Note: the PDK is modified. The flow below ran on ASAP7 with modified .lib files, in which the cells' delays, pin capacitances and power were randomly rescaled. The results are therefore not those of the original ASAP7. The other PDK files (.lef, .gds, wire RC) are unchanged.

<file path="config.mk">
export PLATFORM = asap7
export DESIGN_NAME = lane_paint_fsm
export DESIGN_NICKNAME = d
export VERILOG_FILES = /design/src/rtl/lane_paint_fsm.sv
export SDC_FILE = /design/constraint.sdc
export NUM_CORES = 1
export LEC_CHECK = 0
export BUFFER_PORTS_ARGS = -buffer_cell BUFx2_ASAP7_75t_R
export CAP_MARGIN = 25
export CORE_ASPECT_RATIO = 2
export CORE_UTILIZATION = 55
export CORNER = WC
export DETAILED_ROUTE_END_ITERATION = 8
export PLACE_DENSITY = 0.85
export SLEW_MARGIN = 20
export SYNTH_ARGS = -nofsm -noshare
export SYNTH_HDL_FRONTEND = slang
export SYNTH_SLANG_ARGS = --single-unit
export WC_NLDM_LIB_FILES = /design/modified/asap7sc7p5t_AO_RVT_SS_nldm_211120.lib /design/modified/asap7sc7p5t_INVBUF_RVT_SS_nldm_220122.lib /design/modified/asap7sc7p5t_OA_RVT_SS_nldm_211120.lib /design/modified/asap7sc7p5t_SIMPLE_RVT_SS_nldm_211120.lib /design/modified/asap7sc7p5t_SEQ_RVT_SS_nldm_220123.lib
</file>
<file path="constraint.sdc">
# times in ps, capacitances in fF
create_clock -name clk -period 1852 [get_ports clk]
set_input_delay 370.4 -clock clk [delete_from_list [all_inputs] [get_ports clk]]
set_output_delay 370.4 -clock clk [all_outputs]
set_load 2 [all_outputs]
</file>
<file path="src/rtl/lane_paint_fsm.sv">
`default_nettype none
// ============================================================================
// Module      : lane_paint_fsm
// Description : Drum-pad lane painter FSM with per-lane colours, debounced
//               lane entry, idle timeout and a saturating hit counter.
// Revision    : 1.0 - initial release
// ============================================================================
module lane_paint_fsm #(
    parameter int LANES        = 5,
    parameter int COLOR_W      = 3,
    parameter int DEBOUNCE     = 2,
    parameter int IDLE_TIMEOUT = 255,
    parameter int CNT_W        = 8
) (
    input  logic                       clk,
    input  logic                       reset,
    input  logic                       start,
    input  logic                       static_req,
    input  logic [LANES-1:0]           lane_pad,
    input  logic [COLOR_W-1:0]         color_band,
    input  logic [LANES*COLOR_W-1:0]   lane_color,
    input  logic                       hit_clr,
    output logic [COLOR_W-1:0]         color_res,
    output logic                       static_act,
    output logic [LANES-1:0]           lane_act,
    output logic                       hit_pulse,
    output logic [CNT_W-1:0]           hit_count
);

    localparam int c_IDX_W = (LANES > 1) ? $clog2(LANES) : 1;
    localparam int c_DEB_W = $clog2(DEBOUNCE + 1);
    localparam int c_TO_W  = (IDLE_TIMEOUT > 0) ? $clog2(IDLE_TIMEOUT + 1) : 1;
    localparam logic [c_DEB_W-1:0] c_DEB_MAX = c_DEB_W'(DEBOUNCE);
    localparam logic [c_TO_W-1:0]  c_TO_MAX  = c_TO_W'(IDLE_TIMEOUT);
    localparam logic [CNT_W-1:0]   c_CNT_MAX = '1;

    typedef enum logic [1:0] {
        S_IDLE   = 2'd0,
        S_PAINT  = 2'd1,
        S_STATIC = 2'd2,
        S_LANE   = 2'd3
    } state_t;

    state_t               r_state, w_state_nxt;
    logic [c_IDX_W-1:0]   r_lane, w_lane_nxt, w_pad_idx;
    logic [c_DEB_W-1:0]   r_deb_cnt, w_deb_nxt, w_deb_run;
    logic [c_TO_W-1:0]    r_to_cnt, w_to_nxt;
    logic [LANES-1:0]     r_prev_pad;
    logic [CNT_W-1:0]     r_hit_cnt;
    logic                 r_hit_pulse;
    logic                 w_onehot, w_quiet, w_enter;
    logic [COLOR_W-1:0]   w_lane_col;
    logic [LANES-1:0]     w_lane_mask;

    assign w_onehot    = $onehot(lane_pad);
    assign w_quiet     = !start && !static_req && (lane_pad == '0);
    assign w_lane_mask = LANES'(1) << r_lane;

    always_comb begin
        w_pad_idx  = '0;
        w_lane_col = '0;
        for (int i = 0; i < LANES; i++) begin
            if (lane_pad[i])
                w_pad_idx = c_IDX_W'(i);
            if (r_lane == c_IDX_W'(i))
                w_lane_col = lane_color[i*COLOR_W +: COLOR_W];
        end
    end

    always_comb begin
        w_state_nxt = r_state;
        w_lane_nxt  = r_lane;
        w_deb_nxt   = '0;
        w_deb_run   = '0;
        w_to_nxt    = '0;
        w_enter     = 1'b0;
        color_res   = '0;
        static_act  = 1'b0;
        lane_act    = '0;
        case (r_state)
            S_IDLE: begin
                if (start && !static_req && (lane_pad == '0))
                    w_state_nxt = S_PAINT;
            end
            S_PAINT: begin
                color_res = '1;
                if (static_req) begin
                    w_state_nxt = S_STATIC;
                end else if (w_onehot) begin
                    // Run length includes the current cycle; a zero count means no prior run.
                    if ((r_deb_cnt != '0) && (lane_pad == r_prev_pad))
                        w_deb_run = r_deb_cnt + c_DEB_W'(1);
                    else
                        w_deb_run = c_DEB_W'(1);
                    if (w_deb_run >= c_DEB_MAX) begin
                        w_state_nxt = S_LANE;
                        w_lane_nxt  = w_pad_idx;
                        w_enter     = 1'b1;
                    end else begin
                        w_deb_nxt = w_deb_run;
                    end
                end else if (w_quiet && (IDLE_TIMEOUT != 0)) begin
                    if (r_to_cnt + c_TO_W'(1) == c_TO_MAX)
                        w_state_nxt = S_IDLE;
                    else
                        w_to_nxt = r_to_cnt + c_TO_W'(1);
                end
            end
            S_STATIC: begin
                color_res  = color_band;
                static_act = 1'b1;
                if (!(static_req && ((lane_pad == '0) || w_onehot)))
                    w_state_nxt = S_PAINT;
            end
            S_LANE: begin
                color_res = w_lane_col;
                lane_act  = w_lane_mask;
                if (!((lane_pad == w_lane_mask) && !static_req))
                    w_state_nxt = S_PAINT;
            end
            default: begin
                w_state_nxt = S_IDLE;
            end
        endcase
    end

    always_ff @(posedge clk or posedge reset) begin
        if (reset) begin
            r_state     <= S_IDLE;
            r_lane      <= '0;
            r_deb_cnt   <= '0;
            r_to_cnt    <= '0;
            r_prev_pad  <= '0;
            r_hit_cnt   <= '0;
            r_hit_pulse <= 1'b0;
        end else begin
            r_state     <= w_state_nxt;
            r_lane      <= w_lane_nxt;
            r_deb_cnt   <= w_deb_nxt;
            r_to_cnt    <= w_to_nxt;
            r_prev_pad  <= lane_pad;
            r_hit_pulse <= w_enter;
            if (hit_clr)
                r_hit_cnt <= '0;
            else if (w_enter && (r_hit_cnt != c_CNT_MAX))
                r_hit_cnt <= r_hit_cnt + CNT_W'(1);
        end
    end

    assign hit_pulse = r_hit_pulse;
    assign hit_count = r_hit_cnt;

endmodule
`default_nettype wire

</file>
<file path="asap7_excerpts/config.mk">
# Excerpt of asap7/config.mk
# A value set with ?= is a default, which the design's own settings replace.
export DONT_USE_CELLS          = *x1p*_ASAP7* *xp*_ASAP7*
export DONT_USE_CELLS          += SDF* ICG*
export PLACE_DENSITY ?= 0.60
export MIN_ROUTING_LAYER       ?= M2
export MIN_CLK_ROUTING_LAYER   ?= M4
export MAX_ROUTING_LAYER       ?= M7
</file>
<file path="asap7_excerpts/tech.lef">
# Excerpt of asap7/lef/asap7_tech_1x_201209.lef
LAYER M1
  TYPE ROUTING ;
  DIRECTION VERTICAL ;
  PITCH 0.036 ;
  WIDTH 0.018 ;
END M1
LAYER M2
  TYPE ROUTING ;
  DIRECTION HORIZONTAL ;
  WIDTH 0.018 ;
  PITCH 0.045 0.036 ;
END M2
LAYER M3
  TYPE ROUTING ;
  DIRECTION VERTICAL ;
  PITCH 0.036 ;
  WIDTH 0.018 ;
END M3
LAYER M4
  TYPE ROUTING ;
  DIRECTION HORIZONTAL ;
  PITCH 0.048 ;
  WIDTH 0.024 ;
END M4
LAYER M5
  TYPE ROUTING ;
  DIRECTION VERTICAL ;
  PITCH 0.048 ;
  WIDTH 0.024 ;
END M5
LAYER M6
  TYPE ROUTING ;
  DIRECTION HORIZONTAL ;
  PITCH 0.064 ;
  WIDTH 0.032 ;
END M6
LAYER M7
  TYPE ROUTING ;
  DIRECTION VERTICAL ;
  PITCH 0.064 ;
  WIDTH 0.032 ;
  TYPE ROUTING ;
  DIRECTION VERTICAL ;
END M7
# Excerpt of asap7/lef/asap7sc7p5t_28_R_1x_220121a.lef
SITE asap7sc7p5t
  CLASS CORE ;
  SIZE 0.054 BY 0.270 ;
END asap7sc7p5t
</file>
<file path="asap7_excerpts/setRC.tcl">
# Excerpt of asap7/setRC.tcl
# kohm/um and fF/um, for estimates until the routed wires are extracted.
set_layer_rc -layer M2 -resistance 4.62311E-02 -capacitance 1.84542E-01
set_layer_rc -layer M3 -resistance 3.63251E-02 -capacitance 1.53955E-01
set_layer_rc -layer M4 -resistance 2.03083E-02 -capacitance 1.89434E-01
set_layer_rc -layer M5 -resistance 1.93005E-02 -capacitance 1.71593E-01
set_layer_rc -layer M6 -resistance 1.18619E-02 -capacitance 1.76146E-01
set_layer_rc -layer M7 -resistance 1.25311E-02 -capacitance 1.47030E-01
set_wire_rc -signal -resistance 3.23151E-02 -capacitance 1.73323E-01
set_wire_rc -clock -resistance 5.13971E-02 -capacitance 1.44549E-01
</file>
<file path="asap7_excerpts/modified/cells.lib">
/* modified .lib (not the original values) */
/* Excerpt of the modified library that the flow read. It holds, for a selection of cell families,
   the type with the most instances after synthesis of the first run. Some cells of the worst setup
   path after synthesis of the first run are included. Some of that path's arcs have their delay
   table, with only the index points near the path's slews and loads. Of an arc's conditions, only
   those that set its delay on the path are kept. Further tables are examples, with their first few
   index points only. All files have the units and conditions of the first. Other cells, attributes
   and tables are omitted. */
/* /design/modified/asap7sc7p5t_AO_RVT_SS_nldm_211120.lib (modified) */
library (asap7sc7p5t_AO_RVT_SS_nldm_211120) {
  delay_model : table_lookup;
  capacitive_load_unit (1,ff);
  leakage_power_unit : "1pW";
  time_unit : "1ps";
  voltage_unit : "1V";
  input_threshold_pct_fall : 50;
  input_threshold_pct_rise : 50;
  nom_voltage : 0.63;
  output_threshold_pct_fall : 50;
  output_threshold_pct_rise : 50;
  slew_lower_threshold_pct_fall : 10;
  slew_lower_threshold_pct_rise : 10;
  slew_upper_threshold_pct_fall : 90;
  slew_upper_threshold_pct_rise : 90;
  lu_table_template (delay_template_7x7_x1) {
    variable_1 : input_net_transition;
    variable_2 : total_output_net_capacitance;
  }
  cell (AO21x1_ASAP7_75t_R) {
    area : 0.08748;
    leakage_power () {
      value : 925.431;
    }
    pin (Y) {
      direction : output;
      function : "(A1 * A2) + (B)";
    }
    pin (A1) {
      direction : input;
      capacitance : 0.488781;
      rise_capacitance : 0.488781;
      fall_capacitance : 0.481707;
    }
    pin (A2) {
      direction : input;
      capacitance : 0.501839;
      rise_capacitance : 0.501613;
      fall_capacitance : 0.501839;
    }
    pin (B) {
      direction : input;
      capacitance : 0.502684;
      rise_capacitance : 0.499074;
      fall_capacitance : 0.502684;
    }
  }
  cell (AO32x1_ASAP7_75t_R) {
    area : 0.11664;
    pin (Y) {
      direction : output;
      function : "(A1 * A2 * A3) + (B1 * B2)";
      timing () {
        related_pin : "B1";
        timing_sense : positive_unate;
        timing_type : combinational;
        when : "(A1 * A2 * !A3 * B2)";
        cell_fall (delay_template_7x7_x1) {
          index_1 ("10, 20, 40");
          index_2 ("0.72, 1.44");
          values ( \
            "45.3377, 50.8137", \
            "48.1182, 53.606", \
            "54.5529, 60.0214" \
          );
        }
      }
    }
    pin (A1) {
      direction : input;
      capacitance : 0.443629;
      rise_capacitance : 0.440901;
      fall_capacitance : 0.443629;
    }
    pin (A2) {
      direction : input;
      capacitance : 0.363711;
      rise_capacitance : 0.363711;
      fall_capacitance : 0.361163;
    }
    pin (A3) {
      direction : input;
      capacitance : 0.409596;
      rise_capacitance : 0.409596;
      fall_capacitance : 0.405967;
    }
    pin (B1) {
      direction : input;
      capacitance : 0.394622;
      rise_capacitance : 0.394622;
      fall_capacitance : 0.394399;
    }
    pin (B2) {
      direction : input;
      capacitance : 0.354439;
      rise_capacitance : 0.354439;
      fall_capacitance : 0.350459;
    }
  }
}
/* /design/modified/asap7sc7p5t_INVBUF_RVT_SS_nldm_220122.lib (modified) */
library (asap7sc7p5t_INVBUF_RVT_SS_nldm_211120) {
  lu_table_template (delay_template_7x7_x1) {
    variable_1 : input_net_transition;
    variable_2 : total_output_net_capacitance;
  }
  cell (BUFx2_ASAP7_75t_R) {
    area : 0.0729;
    leakage_power () {
      value : 1169.26;
    }
    pin (Y) {
      direction : output;
      function : "A";
      timing () {
        related_pin : "A";
        timing_sense : positive_unate;
        timing_type : combinational;
        cell_rise (delay_template_7x7_x1) {
          index_1 ("40, 80, 160");
          index_2 ("2.88, 5.76, 11.52, 23.04");
          values ( \
            "75.5926, 93.0139, 126.505, 193.124", \
            "94.2057, 111.855, 145.583, 211.982", \
            "120.072, 137.856, 171.787, 238.172" \
          );
        }
      }
    }
    pin (A) {
      direction : input;
      capacitance : 0.552085;
      rise_capacitance : 0.552085;
      fall_capacitance : 0.551949;
    }
  }
  cell (INVx1_ASAP7_75t_R) {
    area : 0.04374;
    leakage_power () {
      value : 636.442;
    }
    pin (Y) {
      direction : output;
      function : "!A";
      timing () {
        related_pin : "A";
        timing_sense : negative_unate;
        timing_type : combinational;
        cell_rise (delay_template_7x7_x1) {
          index_1 ("5, 10, 20");
          index_2 ("0.72, 1.44, 2.88");
          values ( \
            "11.9232, 17.548, 28.6544", \
            "14.0466, 19.7101, 30.8293", \
            "18.252, 24.0346, 35.1787" \
          );
        }
      }
    }
    pin (A) {
      direction : input;
      capacitance : 0.798697;
      rise_capacitance : 0.798697;
      fall_capacitance : 0.797795;
    }
  }
}
/* /design/modified/asap7sc7p5t_OA_RVT_SS_nldm_211120.lib (modified) */
library (asap7sc7p5t_OA_RVT_SS_nldm_211120) {
  lu_table_template (delay_template_7x7_x1) {
    variable_1 : input_net_transition;
    variable_2 : total_output_net_capacitance;
  }
  power_lut_template (power_template_7x7_x1) {
    variable_1 : input_transition_time;
    variable_2 : total_output_net_capacitance;
  }
  cell (OAI21x1_ASAP7_75t_R) {
    area : 0.11664;
    leakage_power () {
      value : 2004.67;
    }
    pin (Y) {
      direction : output;
      function : "(!A1 * !A2) + (!B)";
      timing () {
        related_pin : "A1";
        timing_sense : negative_unate;
        timing_type : combinational;
        cell_rise (delay_template_7x7_x1) {
          index_1 ("5, 10, 20");
          index_2 ("0.72, 1.44, 2.88");
          values ( \
            "23.5749, 30.8697, 45.2355", \
            "25.7757, 33.036, 47.505", \
            "30.4955, 37.774, 52.2695" \
          );
        }
      }
      internal_power () {
        related_pin : "B";
        when : "(!A1 * A2)";
        rise_power (power_template_7x7_x1) {
          index_1 ("5, 10");
          index_2 ("0.72, 1.44");
          values ( \
            "0.2499, 0.253027", \
            "0.245459, 0.248579" \
          );
        }
      }
    }
    pin (A1) {
      direction : input;
      capacitance : 1.40869;
      rise_capacitance : 1.40869;
      fall_capacitance : 1.39532;
    }
    pin (A2) {
      direction : input;
      capacitance : 1.19788;
      rise_capacitance : 1.19788;
      fall_capacitance : 1.19532;
    }
    pin (B) {
      direction : input;
      capacitance : 1.59956;
      rise_capacitance : 1.5983;
      fall_capacitance : 1.59956;
    }
  }
}
/* /design/modified/asap7sc7p5t_SIMPLE_RVT_SS_nldm_211120.lib (modified) */
library (asap7sc7p5t_SIMPLE_RVT_SS_nldm_211120) {
  lu_table_template (delay_template_7x7_x1) {
    variable_1 : input_net_transition;
    variable_2 : total_output_net_capacitance;
  }
  power_lut_template (power_template_7x7_x1) {
    variable_1 : input_transition_time;
    variable_2 : total_output_net_capacitance;
  }
  cell (AND2x2_ASAP7_75t_R) {
    area : 0.08748;
    pin (Y) {
      direction : output;
      function : "(A * B)";
      timing () {
        related_pin : "B";
        timing_sense : positive_unate;
        timing_type : combinational;
        cell_fall (delay_template_7x7_x1) {
          index_1 ("20, 40, 80");
          index_2 ("1.44, 2.88, 5.76");
          values ( \
            "58.3159, 66.4483, 80.2507", \
            "70.774, 78.7574, 92.4033", \
            "90.0486, 98.7652, 112.968" \
          );
        }
      }
    }
    pin (A) {
      direction : input;
      capacitance : 0.60412;
      rise_capacitance : 0.60412;
      fall_capacitance : 0.590158;
    }
    pin (B) {
      direction : input;
      capacitance : 0.662024;
      rise_capacitance : 0.661349;
      fall_capacitance : 0.662024;
    }
  }
  cell (AND3x1_ASAP7_75t_R) {
    area : 0.08748;
    leakage_power () {
      value : 1085.62;
    }
    pin (Y) {
      direction : output;
      function : "(A * B * C)";
      internal_power () {
        related_pin : "C";
        rise_power (power_template_7x7_x1) {
          index_1 ("5, 10");
          index_2 ("0.72, 1.44, 2.88");
          values ( \
            "0.0735016, 0.076233, 0.0790414", \
            "0.0717475, 0.0744182, 0.0772238" \
          );
        }
      }
    }
    pin (A) {
      direction : input;
      capacitance : 0.740702;
      rise_capacitance : 0.738512;
      fall_capacitance : 0.740702;
    }
    pin (B) {
      direction : input;
      capacitance : 0.69003;
      rise_capacitance : 0.69003;
      fall_capacitance : 0.677678;
    }
    pin (C) {
      direction : input;
      capacitance : 0.688963;
      rise_capacitance : 0.688963;
      fall_capacitance : 0.674225;
    }
  }
  cell (FAx1_ASAP7_75t_R) {
    area : 0.20412;
    leakage_power () {
      value : 2845.33;
    }
    pin (CON) {
      direction : output;
      function : "(!A * !B) + (!A * !CI) + (!B * !CI)";
      timing () {
        related_pin : "A";
        timing_sense : negative_unate;
        timing_type : combinational;
        cell_rise (delay_template_7x7_x1) {
          index_1 ("5, 10, 20");
          index_2 ("0.72, 1.44, 2.88");
          values ( \
            "50.7922, 67.0411, 99.266", \
            "53.7591, 70.0577, 102.36", \
            "58.9998, 75.3564, 107.628" \
          );
        }
      }
    }
    pin (SN) {
      direction : output;
      function : "(A * B * !CI) + (A * !B * CI) + (!A * B * CI) + (!A * !B * !CI)";
    }
    pin (A) {
      direction : input;
      capacitance : 2.0177;
      rise_capacitance : 2.0177;
      fall_capacitance : 2.01374;
    }
    pin (B) {
      direction : input;
      capacitance : 2.20772;
      rise_capacitance : 2.2065;
      fall_capacitance : 2.20772;
    }
    pin (CI) {
      direction : input;
      capacitance : 1.67532;
      rise_capacitance : 1.6698;
      fall_capacitance : 1.67532;
    }
  }
  cell (NAND2x1_ASAP7_75t_R) {
    area : 0.08748;
    leakage_power () {
      value : 917.91;
    }
    pin (Y) {
      direction : output;
      function : "(!A) + (!B)";
      timing () {
        related_pin : "A";
        timing_sense : negative_unate;
        timing_type : combinational;
        cell_rise (delay_template_7x7_x1) {
          index_1 ("5, 10, 20");
          index_2 ("0.72, 1.44");
          values ( \
            "16.3039, 21.4736", \
            "18.0948, 23.3089", \
            "21.948, 27.1305" \
          );
        }
      }
    }
    pin (A) {
      direction : input;
      capacitance : 1.30411;
      rise_capacitance : 1.30411;
      fall_capacitance : 1.25831;
    }
    pin (B) {
      direction : input;
      capacitance : 1.30347;
      rise_capacitance : 1.30334;
      fall_capacitance : 1.30347;
    }
  }
  cell (NOR2x1_ASAP7_75t_R) {
    area : 0.08748;
    leakage_power () {
      value : 1366.06;
    }
    pin (Y) {
      direction : output;
      function : "(!A * !B)";
      timing () {
        related_pin : "B";
        timing_sense : negative_unate;
        timing_type : combinational;
        cell_fall (delay_template_7x7_x1) {
          index_1 ("80, 160");
          index_2 ("1.44, 2.88");
          values ( \
            "53.5355, 70.4897", \
            "73.6176, 97.5092" \
          );
        }
      }
    }
    pin (A) {
      direction : input;
      capacitance : 0.959009;
      rise_capacitance : 0.931354;
      fall_capacitance : 0.959009;
    }
    pin (B) {
      direction : input;
      capacitance : 0.974767;
      rise_capacitance : 0.974767;
      fall_capacitance : 0.97301;
    }
  }
  cell (OR3x1_ASAP7_75t_R) {
    area : 0.08748;
    leakage_power () {
      value : 1009.46;
    }
    pin (Y) {
      direction : output;
      function : "(A) + (B) + (C)";
    }
    pin (A) {
      direction : input;
      capacitance : 0.691966;
      rise_capacitance : 0.691966;
      fall_capacitance : 0.691033;
    }
    pin (B) {
      direction : input;
      capacitance : 0.643738;
      rise_capacitance : 0.635429;
      fall_capacitance : 0.643738;
    }
    pin (C) {
      direction : input;
      capacitance : 0.644394;
      rise_capacitance : 0.633137;
      fall_capacitance : 0.644394;
    }
  }
  cell (OR4x1_ASAP7_75t_R) {
    area : 0.10206;
    pin (Y) {
      direction : output;
      function : "(A) + (B) + (C) + (D)";
      timing () {
        related_pin : "C";
        timing_sense : positive_unate;
        timing_type : combinational;
        cell_fall (delay_template_7x7_x1) {
          index_1 ("10, 20");
          index_2 ("0.72, 1.44");
          values ( \
            "79.5644, 88.4043", \
            "82.1808, 91.0106" \
          );
        }
      }
    }
    pin (A) {
      direction : input;
      capacitance : 0.698025;
      rise_capacitance : 0.698025;
      fall_capacitance : 0.694474;
    }
    pin (B) {
      direction : input;
      capacitance : 0.642449;
      rise_capacitance : 0.634386;
      fall_capacitance : 0.642449;
    }
    pin (C) {
      direction : input;
      capacitance : 0.637375;
      rise_capacitance : 0.627413;
      fall_capacitance : 0.637375;
    }
    pin (D) {
      direction : input;
      capacitance : 0.661432;
      rise_capacitance : 0.649267;
      fall_capacitance : 0.661432;
    }
  }
  cell (TIEHIx1_ASAP7_75t_R) {
    area : 0.04374;
    leakage_power () {
      value : 0.891531;
    }
    pin (H) {
      direction : output;
      function : "1";
    }
  }
  cell (XNOR2x2_ASAP7_75t_R) {
    area : 0.16038;
    leakage_power () {
      value : 1902.38;
    }
    pin (Y) {
      direction : output;
      function : "(A * B) + (!A * !B)";
      timing () {
        related_pin : "A";
        timing_sense : positive_unate;
        timing_type : combinational;
        when : "B";
        cell_rise (delay_template_7x7_x1) {
          index_1 ("5, 10, 20");
          index_2 ("1.44, 2.88, 5.76");
          values ( \
            "62.196, 73.6743, 93.5068", \
            "64.7772, 76.2595, 96.0939", \
            "69.8645, 81.3258, 101.166" \
          );
        }
      }
    }
    pin (A) {
      direction : input;
      capacitance : 1.00143;
      rise_capacitance : 1.00053;
      fall_capacitance : 1.00143;
    }
    pin (B) {
      direction : input;
      capacitance : 0.953258;
      rise_capacitance : 0.953258;
      fall_capacitance : 0.858749;
    }
  }
}
/* /design/modified/asap7sc7p5t_SEQ_RVT_SS_nldm_220123.lib (modified) */
library (asap7sc7p5t_SEQ_RVT_SS_nldm_220123) {
  lu_table_template (delay_template_7x7) {
    variable_1 : input_net_transition;
    variable_2 : total_output_net_capacitance;
  }
  power_lut_template (passive_power_template_7x1) {
    variable_1 : input_transition_time;
  }
  cell (DFFASRHQNx1_ASAP7_75t_R) {
    area : 0.37908;
    leakage_power () {
      value : 4004.39;
    }
    pin (QN) {
      direction : output;
      function : "IQN";
      timing () {
        related_pin : "CLK";
        timing_sense : non_unate;
        timing_type : rising_edge;
        cell_rise (delay_template_7x7) {
          index_1 ("5, 10");
          index_2 ("0.72, 1.44");
          values ( \
            "147.806, 163.742", \
            "151.416, 167.381" \
          );
        }
      }
    }
    pin (CLK) {
      direction : input;
      capacitance : 0.572856;
      rise_capacitance : 0.572856;
      fall_capacitance : 0.572083;
      internal_power () {
        when : "(!D * !RESETN * !SETN * !QN)";
        rise_power (passive_power_template_7x1) {
          index_1 ("5, 10, 20");
          values ( \
            "0.297175, 0.294974, 0.291488" \
          );
        }
      }
    }
    pin (D) {
      direction : input;
      capacitance : 0.696711;
      rise_capacitance : 0.696711;
      fall_capacitance : 0.688635;
    }
    pin (RESETN) {
      direction : input;
      capacitance : 0.929313;
      rise_capacitance : 0.929313;
      fall_capacitance : 0.925407;
    }
    pin (SETN) {
      direction : input;
      capacitance : 1.35486;
      rise_capacitance : 1.35486;
      fall_capacitance : 1.35419;
    }
    ff (IQN,IQNN) {
      clear : "!SETN";
      clocked_on : "CLK";
      next_state : "!D";
      preset : "!RESETN";
    }
  }
}
</file>
Results with the modified .lib:
# After elaboration in Yosys (flattened, before gate mapping)

Cells that the tools add are included.
W data, S select, Z words.

Input port bits: 28
Output and inout bits: 18
Word-level logic and storage cells: 93
Register bits: 29

Equal/unequal tests: 18
Bitwise logic cells: 1
Reductions and logical operators: 18
$lt $le $gt $ge: 1
Add/subtract/negate cells: 7
Shift operators: 1
Muxes and demuxes: 40

Operators with widths:

| operator              | number |
|---|---|
| $mux W8               | 7 |
| $mux W2               | 16 |
| $mux W3               | 8 |
| $add A8 B1 Y8 const B | 2 |
| $ne A4 B4 Y1 const B  | 3 |
| $eq A5 B5 Y1          | 2 |
| $pmux W3 S3           | 1 |
| $eq A8 B8 Y1 const B  | 1 |
| $logic_and A1 B1 Y1   | 8 |
| $ne A8 B8 Y1 const B  | 1 |
| $pmux W2 S4           | 1 |
| $eq A3 B1 Y1 const B  | 2 |
| $eq A3 B2 Y1 const B  | 2 |
| $mux W1               | 6 |
| $ne A2 B2 Y1 const B  | 3 |
| $reduce_and A6 Y1     | 1 |
| $logic_not A5 Y1      | 1 |
| $mux W5               | 1 |
| $shl A1 B3 Y5 const A | 1 |
| $add A1 B1 Y2         | 2 |
| $eq A2 B2 Y1 const B  | 2 |
| $reduce_and A4 Y1     | 1 |
| $reduce_bool A2 Y1    | 2 |
| $add A2 B2 Y3         | 1 |
| other kinds (10)      | 11 |

# Depth between registers and ports, before layout

Gate-level depths: netlist of the first run.

Word-level depth: 15
Depth in mapped cells: 8
Mapped depth without buffers: 7

# Worst setup path after synthesis of the first run

OpenSTA, ideal clock, no wires.

Path kind: register to output
From: register r_lane[1]
To: output port color_res[0]
Buffers on the path: 2
Required time: 1481.6 ps
Stages on the path, launching flop included: 8
Slack: 769.6 ps
Arrival: 712.0 ps
Cells stage by stage: DFFASRHQNx1 -> BUFx2 -> BUFx2 -> NOR2x1 -> AND2x2 -> AO32x1 -> OR4x1 -> AND2x2

Word-level cells in the longest chain between the ends: 7
Elaborated cells on any way between the ends: 11
Those cells by class: 4 x eq/ne; 6 x mux; 1 x reduce/logical

Ends and longest elaborated chain:

| element                | line | text |
|---|---|---|
| from (decl)            | 45   | `logic [c_IDX_W-1:0] r_lane, w_lane_nxt, w_pad_idx;` |
| from (signal assigned) | 138  | `r_lane <= w_lane_nxt;` |
| $logic_not A3 Y1       | 65   | `if (r_lane == c_IDX_W'(i))` |
| $mux W3 (4 in a row)   | 65   |  |
| $mux W3 *              | 65   |  |
| $pmux W3 S3 *          | 80   | `case (r_state)` |
| to (decl)              | 23   | `output logic [COLOR_W-1:0] color_res,` |

Every way passes the cells marked *; elsewhere a longest branch is shown, timed or not.

# Worst setup path in the final report of the first run

From: register r_lane[2]
To: output port color_res[0]

Same word-level chain as after synthesis.

# The excerpt's cells in the synthesized netlist of the first run

Instances and area:

| cell                          | number | area (um^2) |
|---|---|---|
| DFFASRHQNx1                   | 28     | 10.614 |
| INVx1                         | 26     | 1.137 |
| AND3x1                        | 19     | 1.662 |
| AND2x2                        | 14     | 1.225 |
| AO21x1                        | 12     | 1.050 |
| OAI21x1                       | 11     | 1.283 |
| NAND2x1                       | 11     | 0.962 |
| OR3x1                         | 11     | 0.962 |
| OR4x1                         | 9      | 0.919 |
| BUFx2                         | 7      | 0.510 |
| NOR2x1                        | 6      | 0.525 |
| XNOR2x2                       | 5      | 0.802 |
| AO32x1                        | 2      | 0.233 |
| FAx1                          | 1      | 0.204 |
| TIEHIx1                       | 1      | 0.044 |
| types not in the excerpt (18) | 48     | 5.890 |
| total                         | 211    | 28.023 |

# Cell delays on the worst setup path before layout of the first run

OpenSTA, ideal clock, no wires.

Path kind: register to output
Launch clock arrival: 0.0 ps

Arc by arc:

| cell        | arc     | transitions | slew at the input (ps) | load (fF) | cell delay (ps) | arrival at the output (ps) |
|---|---|---|---|---|---|---|
| DFFASRHQNx1 | CLK->QN | rise->rise  | 0.0                    | 0.55      | 140.5           | 140.5 |
| BUFx2       | A->Y    | rise->rise  | 53.4                   | 6.01      | 100.8           | 241.3 |
| BUFx2       | A->Y    | rise->rise  | 87.5                   | 7.32      | 123.4           | 364.7 |
| NOR2x1      | B->Y    | rise->fall  | 105.3                  | 1.84      | 65.2            | 429.9 |
| AND2x2      | B->Y    | fall->fall  | 70.1                   | 0.79      | 81.4            | 511.3 |
| AO32x1      | B1->Y   | fall->fall  | 25.8                   | 0.64      | 49.4            | 560.7 |
| OR4x1       | C->Y    | fall->fall  | 19.4                   | 0.59      | 80.4            | 641.1 |
| AND2x2      | A->Y    | fall->fall  | 31.5                   | 2.00      | 70.9            | 712.0 |

Arrival: 712.0 ps
Required time: 1481.6 ps
Slack: 769.6 ps

Results with the modified .lib:
==> impl_results.md, run 1 <==
- Internal power: 22.6 uW
- Total Routing Usage GR: 0.0802
- Reg2reg end: hit_count[0]
- Share of layout cells above drive strength 1: 0.360
- Clock Power Share: 0.183
- Sink Count: 28
- Max-slew violations: 0
- Largest net degree at the start of global routing: 19
- Setup ws final: 424 ps
- Rows: 37
- Sw Share: 0.383
- Register bit total from synthesis: 28
- Final worst-path cycle share: 0.771
- Final setup viols: 0
- Initial core utilization: 0.565
- DRT Pass-1 Iters: 3
- Critical path peak fanout: 12
- Total power: 37.0 uW
- Area delta synth->final: 22.8%
- Non-Filler Instances: 357
- CP Data Arrival Time: 1058 ps
- Die W: 7.05 um
- CTS resizes: 0
- Die height: 12.1 um
- Number of top-level pins: 46
- Via count: 2,098
- Rel. slew slack: 0.349
- Endpoint type of the worst setup path: output port
- Seq/Total Area, Yosys: 0.379
- RSZ-0062 raised after global routing: no
- Cts hold-fix bufs: 0
- H-tree depth: 1
- Worst Setup EP: color_res[0]
- CTS tree: built
- Pwr Density: 1080 nW/um2
- Critical path origin: r_lane[2]
- Max Fclk: 700 MHz
- Cell Area, Synth: 28.0 um2
- Least-Margin Pin Slew: 208 ps
- Maximum VDD drop: 0.000732 V
- Drt total wl: 547 um
- Insertion delay to the later sink of the worst-skew pair: 165 ps
- Final Net Count: 313
- Clock Tree Buf Depth: 2
- Startpoint Class: register
- Clock transition at the registers of the reported paths: 159 ps
- Post-place setup slack: 630 ps
- Setup Buffers After CTS: 0
- Final TNS setup: 0 ps
- Ys flop type: DFFASRHQNx1
- Post-DRT Antenna Nets: 0
- Port Buf Inserts: 45
- Detailed Place HPWL: 458 um
- Drt initial violations: 40
- Final Hold Vio Count: 0
- Static Leak: 282 nW
- Syn. warnings: 1
- Max-cap violation count: 0
- WS Path Type: register to output port
- Async set or reset register ratio after synthesis: 1.00
- Minimum clock period: 1428 ps
- Combinational power share: 0.429
- Vias in the first global route: 2,010
- R2R cell count: 5
- DR WL/cell: 1.53 um
- Worst EP required: 1482 ps
- Reg2Reg Launch Point: r_state[1]
- Overflow left after global routing: 0
- Cell count after synthesis: 211
- DR DRC count: 0
- Die ar.: 85.2 um2
- First-pass GRT wire length: 909 um
- Syn_area_per_cell: 0.133 um2
- Flop pwr share: 0.388
- Fillers: 296
- Status: finished clean
- Clk root buf: BUFx2
- R2R Setup Slk: 890 ps
- P_sw: 14.2 uW
- Placed cells: 353
- Worst min-delay path class: input pin to asynchronous set/reset pin
- Via-to-Cell Ratio: 5.88
- Inserted Diodes: 0
- Total CTS buffers: 3
- Cell variety after synth: 33
- Clock Skew: 22.0 ps
- Gp weighted congestion: 0.539
- Core Area: 49.6 um2
cells in the final DEF (no fill, tap or decap), drive strengths merged:
cell type  Yosys  layout
NOR3           2       2
OR5            3       3
AO32           2       2
OR2            4       4
AOI211         2       2
AND2          14      14
AOI21          3       3
AOI22          2       2
XNOR2          7       7
BUF           11      55
DFFASRHQN     28      28
AO21          12      12
XOR2           3       3
OR4           10      10
TIEHI          1      28
NAND2         11      11
OA211          5       5
OA21           9       9
INV           26      27
OR3           12      12
NOR2           6       6
AND3          20      20
AND4           4       4
OAI21         11      11
AO22           2       2
FA             1       1
power by group through the flow:
stage	sequential (mW)	combinational (mW)	clock, mW
2_1_floorplan	0.0142	0.0130	0
3_3_place_gp	0.0146	0.0157	0
3_5_place_dp	0.0146	0.0159	0
4_1_cts	0.0144	0.0160	0.00684
5_1_grt	0.0145	0.0168	0.00729
6_report	0.0144	0.0159	0.00677
critical path, cell delays in order, from the launching register on:
cell and delay (ps):
DFFASRHQNx1 294, BUFx2 165, INVx1 84, AND3x1 72
OA21x2 62, OR4x1 85, AND2x2 66, BUFx2 64
cells in the mapped netlist, types with 6 or more instances:
master        n  area (um2)
INVx1        26        1.14
OR4x1         9       0.919
AO21x1       12        1.05
NAND2x1      11       0.962
OAI21x1      11        1.28
DFFASRHQNx1  28        10.6
NOR2x1        6       0.525
BUFx2         7       0.510
OR3x1        11       0.962
AND2x2       14        1.22
OA21x2        9       0.919
AND3x1       19        1.66
worst min path at each step:
| stage | slack, ps | to | startpoint |
|---|---|---|---|
| 2_1_floorplan | 181 | hit_count[6] | hit_count[6] |
| 3_3_place_gp | 197 | hit_count[6] | hit_count[6] |
| 3_5_place_dp | 203 | hit_count[6] | hit_count[6] |
| 4_1_cts | 172 | r_lane[1] | reset |
| 5_1_grt | 163 | hit_count[2] | reset |
| 6_report | 173 | r_lane[1] | reset |
routing by layer:
layer,wire length (um),vias to the layer above,track usage,part of all wire
M1,-,839,-,-
M5,14,0,0.0240,0.026
M4,47,17,0.0200,0.086
M7,0,-,0,0
M6,0,0,0,0
M3,280,130,0.168,0.51
M2,204,1112,0.180,0.37
per-stage QoR:
stage	util	instance area (um2)	hold WS (ps)
after floorplan	-	29.2	181
final	0.694	34.4	173
after detailed placement	0.688	34.1	203
after global routing	0.694	34.4	163
after global placement	0.685	34.0	197
after CTS	0.694	34.4	172
area by class of cell:
type / count / area [um2] / area share
clock buffer: 3 / 0.219 / 0.00635
timing repair buffer: 52 / 3.79 / 0.110
sequential: 28 / 10.6 / 0.308
clock inverter: 1 / 0.0729 / 0.00212
inverter: 26 / 1.15 / 0.0335
tie: 28 / 1.22 / 0.0356
multi-input combinational: 145 / 15.2 / 0.441
tap: 74 / 2.16 / 0.0627
registers in the layout (all words and copies together), names as in the netlist:
signal      cells
r_deb_cnt       1
r_to_cnt        8
r_lane          3
r_state         2
r_prev_pad      5
hit_count       8
hit_pulse       1
cell families (layout without fill, tap and decap cells):
logic type	Yosys count	after routing	synth area share
fa+ha+maj	1	1	0.00728
xor+xnor	10	10	0.0583
flops	28	28	0.379
compound gates	48	48	0.190
other cells	1	28	0.00156
buf+inv	37	82	0.0775
simple gates	86	86	0.287
No activity file was read; power rests on OpenSTA's default activity.
==> inputs of run 2 (changes only) <==
Settings changed: CORE_UTILIZATION 55 to 50, PLACE_DENSITY 0.85 to 0.82.
Clock period 1852 ps to 1185 ps, I/O delays scaled along.
Results with the modified .lib:
==> impl_results.md, run 2 (same netlist as run 1, synthesis figures left out) <==
- Via count: 2,169
- CTS tree: built
- Critical-path cell list: BUFx6f, AND2x4, AO21x1, AO32x1, OR4x1, AND2x2, BUFx6f
- Clock Skew: 21.1 ps
- Largest net degree at the start of global routing: 17
- Initial core utilization: 0.521
- DR WL M3: 327 um
- Most frequent cells in the layout: BUFx2 (55), DFFASRHQNx1 (28), TIEHIx1 (28)
- Area delta synth->final: 26.4%
- Port Buf Inserts: 45
- Drt total wl: 580 um
- Least-Margin Pin Slew: 220 ps
- Die ar.: 91.8 um2
- Total CTS buffers: 3
- Number of top-level pins: 46
- First-pass GRT wire length: 964 um
- Sink Count: 28
- Reg2Reg Launch Point: hit_count[0]
- Rel. slew slack: 0.311
- Reg2reg end: hit_count[5]
- Vias in the first global route: 2,122
- Die height: 12.6 um
- Final setup viols: 0
- Max Fclk: 867 MHz
- Via-to-Cell Ratio: 5.93
- Critical path origin: r_lane[1]
- Maximum VDD drop: 0.00249 V
- Worst EP required: 948 ps
- Rows: 38
- Inserted Diodes: 0
- RSZ-0062 raised after global routing: yes
- Clock transition at the registers of the reported paths: 164 ps
- Final Net Count: 320
- Final worst-path cycle share: 0.973
- Final Hold Vio Count: 0
- Detailed Place HPWL: 469 um
- R2R cell count: 6
- Minimum clock period: 1154 ps
- Worst min-delay path class: input pin to asynchronous set/reset pin
- DR WL/cell: 1.58 um
- Crit-path most repeated cell: BUFx6f
- Clock Tree Buf Depth: 2
- M4 WL: 49 um
- Worst Setup EP: color_res[0]
- Insertion delay to the later sink of the worst-skew pair: 169 ps
- CP max stage delay: 289 ps
- Drt initial violations: 84
- Share of layout cells above drive strength 1: 0.376
- Core Area: 53.7 um2
- CP Data Arrival Time: 917 ps
- Max-slew violations: 0
- Max-cap violation count: 0
- Overflow left after global routing: 0
- Pwr Density: 1690 nW/um2
- Final TNS setup: 0 ps
- Total Routing Usage GR: 0.0807
- Critical path peak fanout: 6
- Final hold slack: 19.3 ps
- Worst path slowest cell: DFFASRHQNx1
- Status: finished clean
- WS Path Type: register to output port
- Static Leak: 299 nW
- Max layer used: M5
- DR DRC count: 0
- Clk root buf: BUFx2
- Most common cell after layout, fill and taps aside: BUFx2
- DRT Pass-1 Iters: 2
- Die W: 7.29 um
- H-tree depth: 1
- Startpoint Class: register
- Endpoint type of the worst setup path: output port
- Gp weighted congestion: 0.507
- Post-DRT Antenna Nets: 0
- R2R Setup Slk: 241 ps
- M2 WL: 171 um
==> run 2: through the flow <==
step	setup slack [ps]	instances	cell area (um2)	utilization	power, mW
floorplan	236	238	29.2	-	0.0424
global placement	113	354	34.1	0.635	0.0477
detailed placement	98.6	354	34.1	0.635	0.0479
CTS	1.36	361	34.7	0.646	0.0589
global route	1.00	366	35.4	0.659	0.0620
finish	31.5	366	35.4	0.659	0.0598
==> run 2: critical path: cells and delay by family, from the launching register on <==
kind,cells,cell delay (ps)
AND/OR/NAND/NOR,3,217
flip-flops,1,289
buffers and inverters,2,159
AO/OA/AOI/OAI,2,84
==> run 2: area by class of cell <==
type	count	area (um2)
flip-flops and latches	28	10.6
clock inverters	1	0.0729
fillers	311	18.3
repair buffers	59	4.61
well taps	76	2.22
multi-input cells	145	15.3
inverters	26	1.15
clock buffers	3	0.219
tie cells	28	1.22
==> run 2: worst min path at each step <==
stage,end,cells past startpoint,startpoint
5_1_grt,r_to_cnt[0],2,reset
3_3_place_gp,hit_count[6],1,hit_count[6]
2_1_floorplan,hit_count[6],1,hit_count[6]
4_1_cts,hit_count[1],2,reset
6_report,hit_count[1],2,reset
3_5_place_dp,hit_count[6],1,hit_count[6]
==> run 2: repair_timing <==
item / CTS / global route
hold buffers: 0 / 0
resized for setup: 0 / 7
setup endpoints to repair: 3 / 4
pin swaps: 0 / 3
setup buffers: 3 / 3
==> run 2: routing by layer <==
layer / track usage / vias up
M6: 0 / 0
M1: - / 852
M5: 0.0413 / 0
M7: 0 / -
M3: 0.180 / 108
M2: 0.146 / 1181
M4: 0.0216 / 28
==> run 2: where the power goes <==
part | internal [mW] | switching [mW]
clock network | 0.00261 | 0.00826
registers | 0.0214 | 0.00199
logic | 0.0125 | 0.0128
==> inputs of run 3 (changes only) <==
Settings changed: CORE_ASPECT_RATIO 2 to 0.6, CORE_UTILIZATION 50 to 47, CTS_BUF_LIST set to BUFx8_ASAP7_75t_R, PLACE_DENSITY 0.82 to 0.78.
Results with the modified .lib:
==> impl_results.md, run 3 (same netlist as run 1, synthesis figures left out) <==
- Fillers: 344
- Share of layout cells above drive strength 1: 0.358
- WS Path Type: register to output port
- DR DRC count: 0
- Max-slew violations: 0
- Final setup viols: 0
- Sw Share: 0.355
- Max-cap violation count: 0
- Status: finished clean
- Pwr Density: 1830 nW/um2
- Initial core utilization: 0.497
- Internal power: 39.5 uW
- Minimum clock period: 1164 ps
- Clk root buf: BUFx8
- Total Routing Usage GR: 0.0712
- Post-place setup slack: 102 ps
- Cts hold-fix bufs: 0
- First-pass GRT wire length: 889 um
- Core Area: 56.3 um2
- Via-to-Cell Ratio: 6.67
- Most frequent cells in the layout: BUFx2 (52), DFFASRHQNx1 (28), TIEHIx1 (28)
- Rows: 21
- Startpoint Class: register
- Overflow left after global routing: 0
- Rel. slew slack: 0.290
- Multi-input gate area: 15.2 um2
- CTS resizes: 0
- Number of top-level pins: 46
- Detailed Place HPWL: 449 um
- Flop pwr share: 0.370
- Insertion delay to the later sink of the worst-skew pair: 128 ps
- Clock Power Share: 0.235
- Largest net degree at the start of global routing: 16
- Final Net Count: 313
- P_sw: 21.8 uW
- Final worst-path cycle share: 0.983
- Die W: 12.0 um
- Area delta synth->final: 20.3%
- Static Leak: 285 nW
- Drt initial violations: 77
- Inserted Diodes: 0
- Gp weighted congestion: 0.573
- Critical path peak fanout: 8
- Max Fclk: 859 MHz
- Final Hold Vio Count: 0
- Sink Count: 28
- Port Buf Inserts: 45
- Die height: 7.98 um
- Via count: 2,161
- DRT Pass-1 Iters: 3
- Final TNS setup: 0 ps
- Post-DRT Antenna Nets: 0
- Sequential Area: 10.6 um2
- Total CTS buffers: 3
- H-tree depth: 1
- Endpoint type of the worst setup path: output port
- Clock transition at the registers of the reported paths: 53 ps
- Clock Tree Buf Depth: 2
- Drt total wl: 542 um
- Die ar.: 95.5 um2
- Worst min-delay path class: input pin to asynchronous set/reset pin
- Setup Buffers After CTS: 0
- Combinational power share: 0.395
- Vias in the first global route: 1,965
- DR WL/cell: 1.67 um
- CTS tree: built
- Total power: 61.6 uW
- Least-Margin Pin Slew: 227 ps
- Maximum VDD drop: 0.000915 V
- RSZ-0062 raised after global routing: no
- Setup ws final: 20.7 ps
- Clock Skew: 6.36 ps
- Worst EP required: 948 ps
- CP Data Arrival Time: 927 ps
- Most common cell after layout, fill and taps aside: BUFx2
run 3: power by group through the flow:
stage	logic (mW)	registers [mW]	clock network, mW
after global placement	0.0242	0.0234	0
after CTS	0.0243	0.0228	0.0149
after floorplan	0.0202	0.0222	0
after detailed placement	0.0243	0.0234	0
final	0.0243	0.0228	0.0145
after global routing	0.0255	0.0229	0.0153
run 3: worst paths after layout:
| path | from | endpoint | slack [ps] | cells after the start |
|---|---|---|---|---|
| max | r_lane[0] | color_res[2] | 21 | 6 |
| min reg2reg | hit_count[6] | hit_count[6] | 193 | 1 |
| min in group clk | hit_clr | hit_count[2] | 119 | 2 |
| max in group asynchronous | reset | r_prev_pad[3] | 830 | 3 |
| max reg2reg | hit_count[0] | hit_count[0] | 270 | 6 |
| min | reset | hit_count[2] | 104 | 2 |
run 3: cell type report:
cell class                 count  area share
clock buffer                   3      0.0156
inverter                      26      0.0342
multi-input combinational    145       0.450
sequential                    28       0.315
tap                           42      0.0363
tie                           28      0.0363
timing repair buffer          52       0.112
run 3: through the flow:
stage               hold slack (ps)  area [um2]   util  cells
global placement                195        33.2  0.589    321
detailed placement              194        33.2  0.589    321
floorplan                       181        29.2      -    238
CTS                             103        33.7  0.599    324
finish                          104        33.7  0.599    324
global route                    104        33.7  0.599    324
run 3: metal layers:
layer	wire, um	track usage
M4	65	0.0297
M3	228	0.118
M2	228	0.188
M6	0	0
M5	20	0.0186
M7	0	0
run 3: critical path, cell delays in order (launching register included):
cell,delay (ps)
DFFASRHQNx1,285
BUFx2,155
AND3x1,75
OA21x2,67
OR4x1,85
AND2x2,66
BUFx2,64
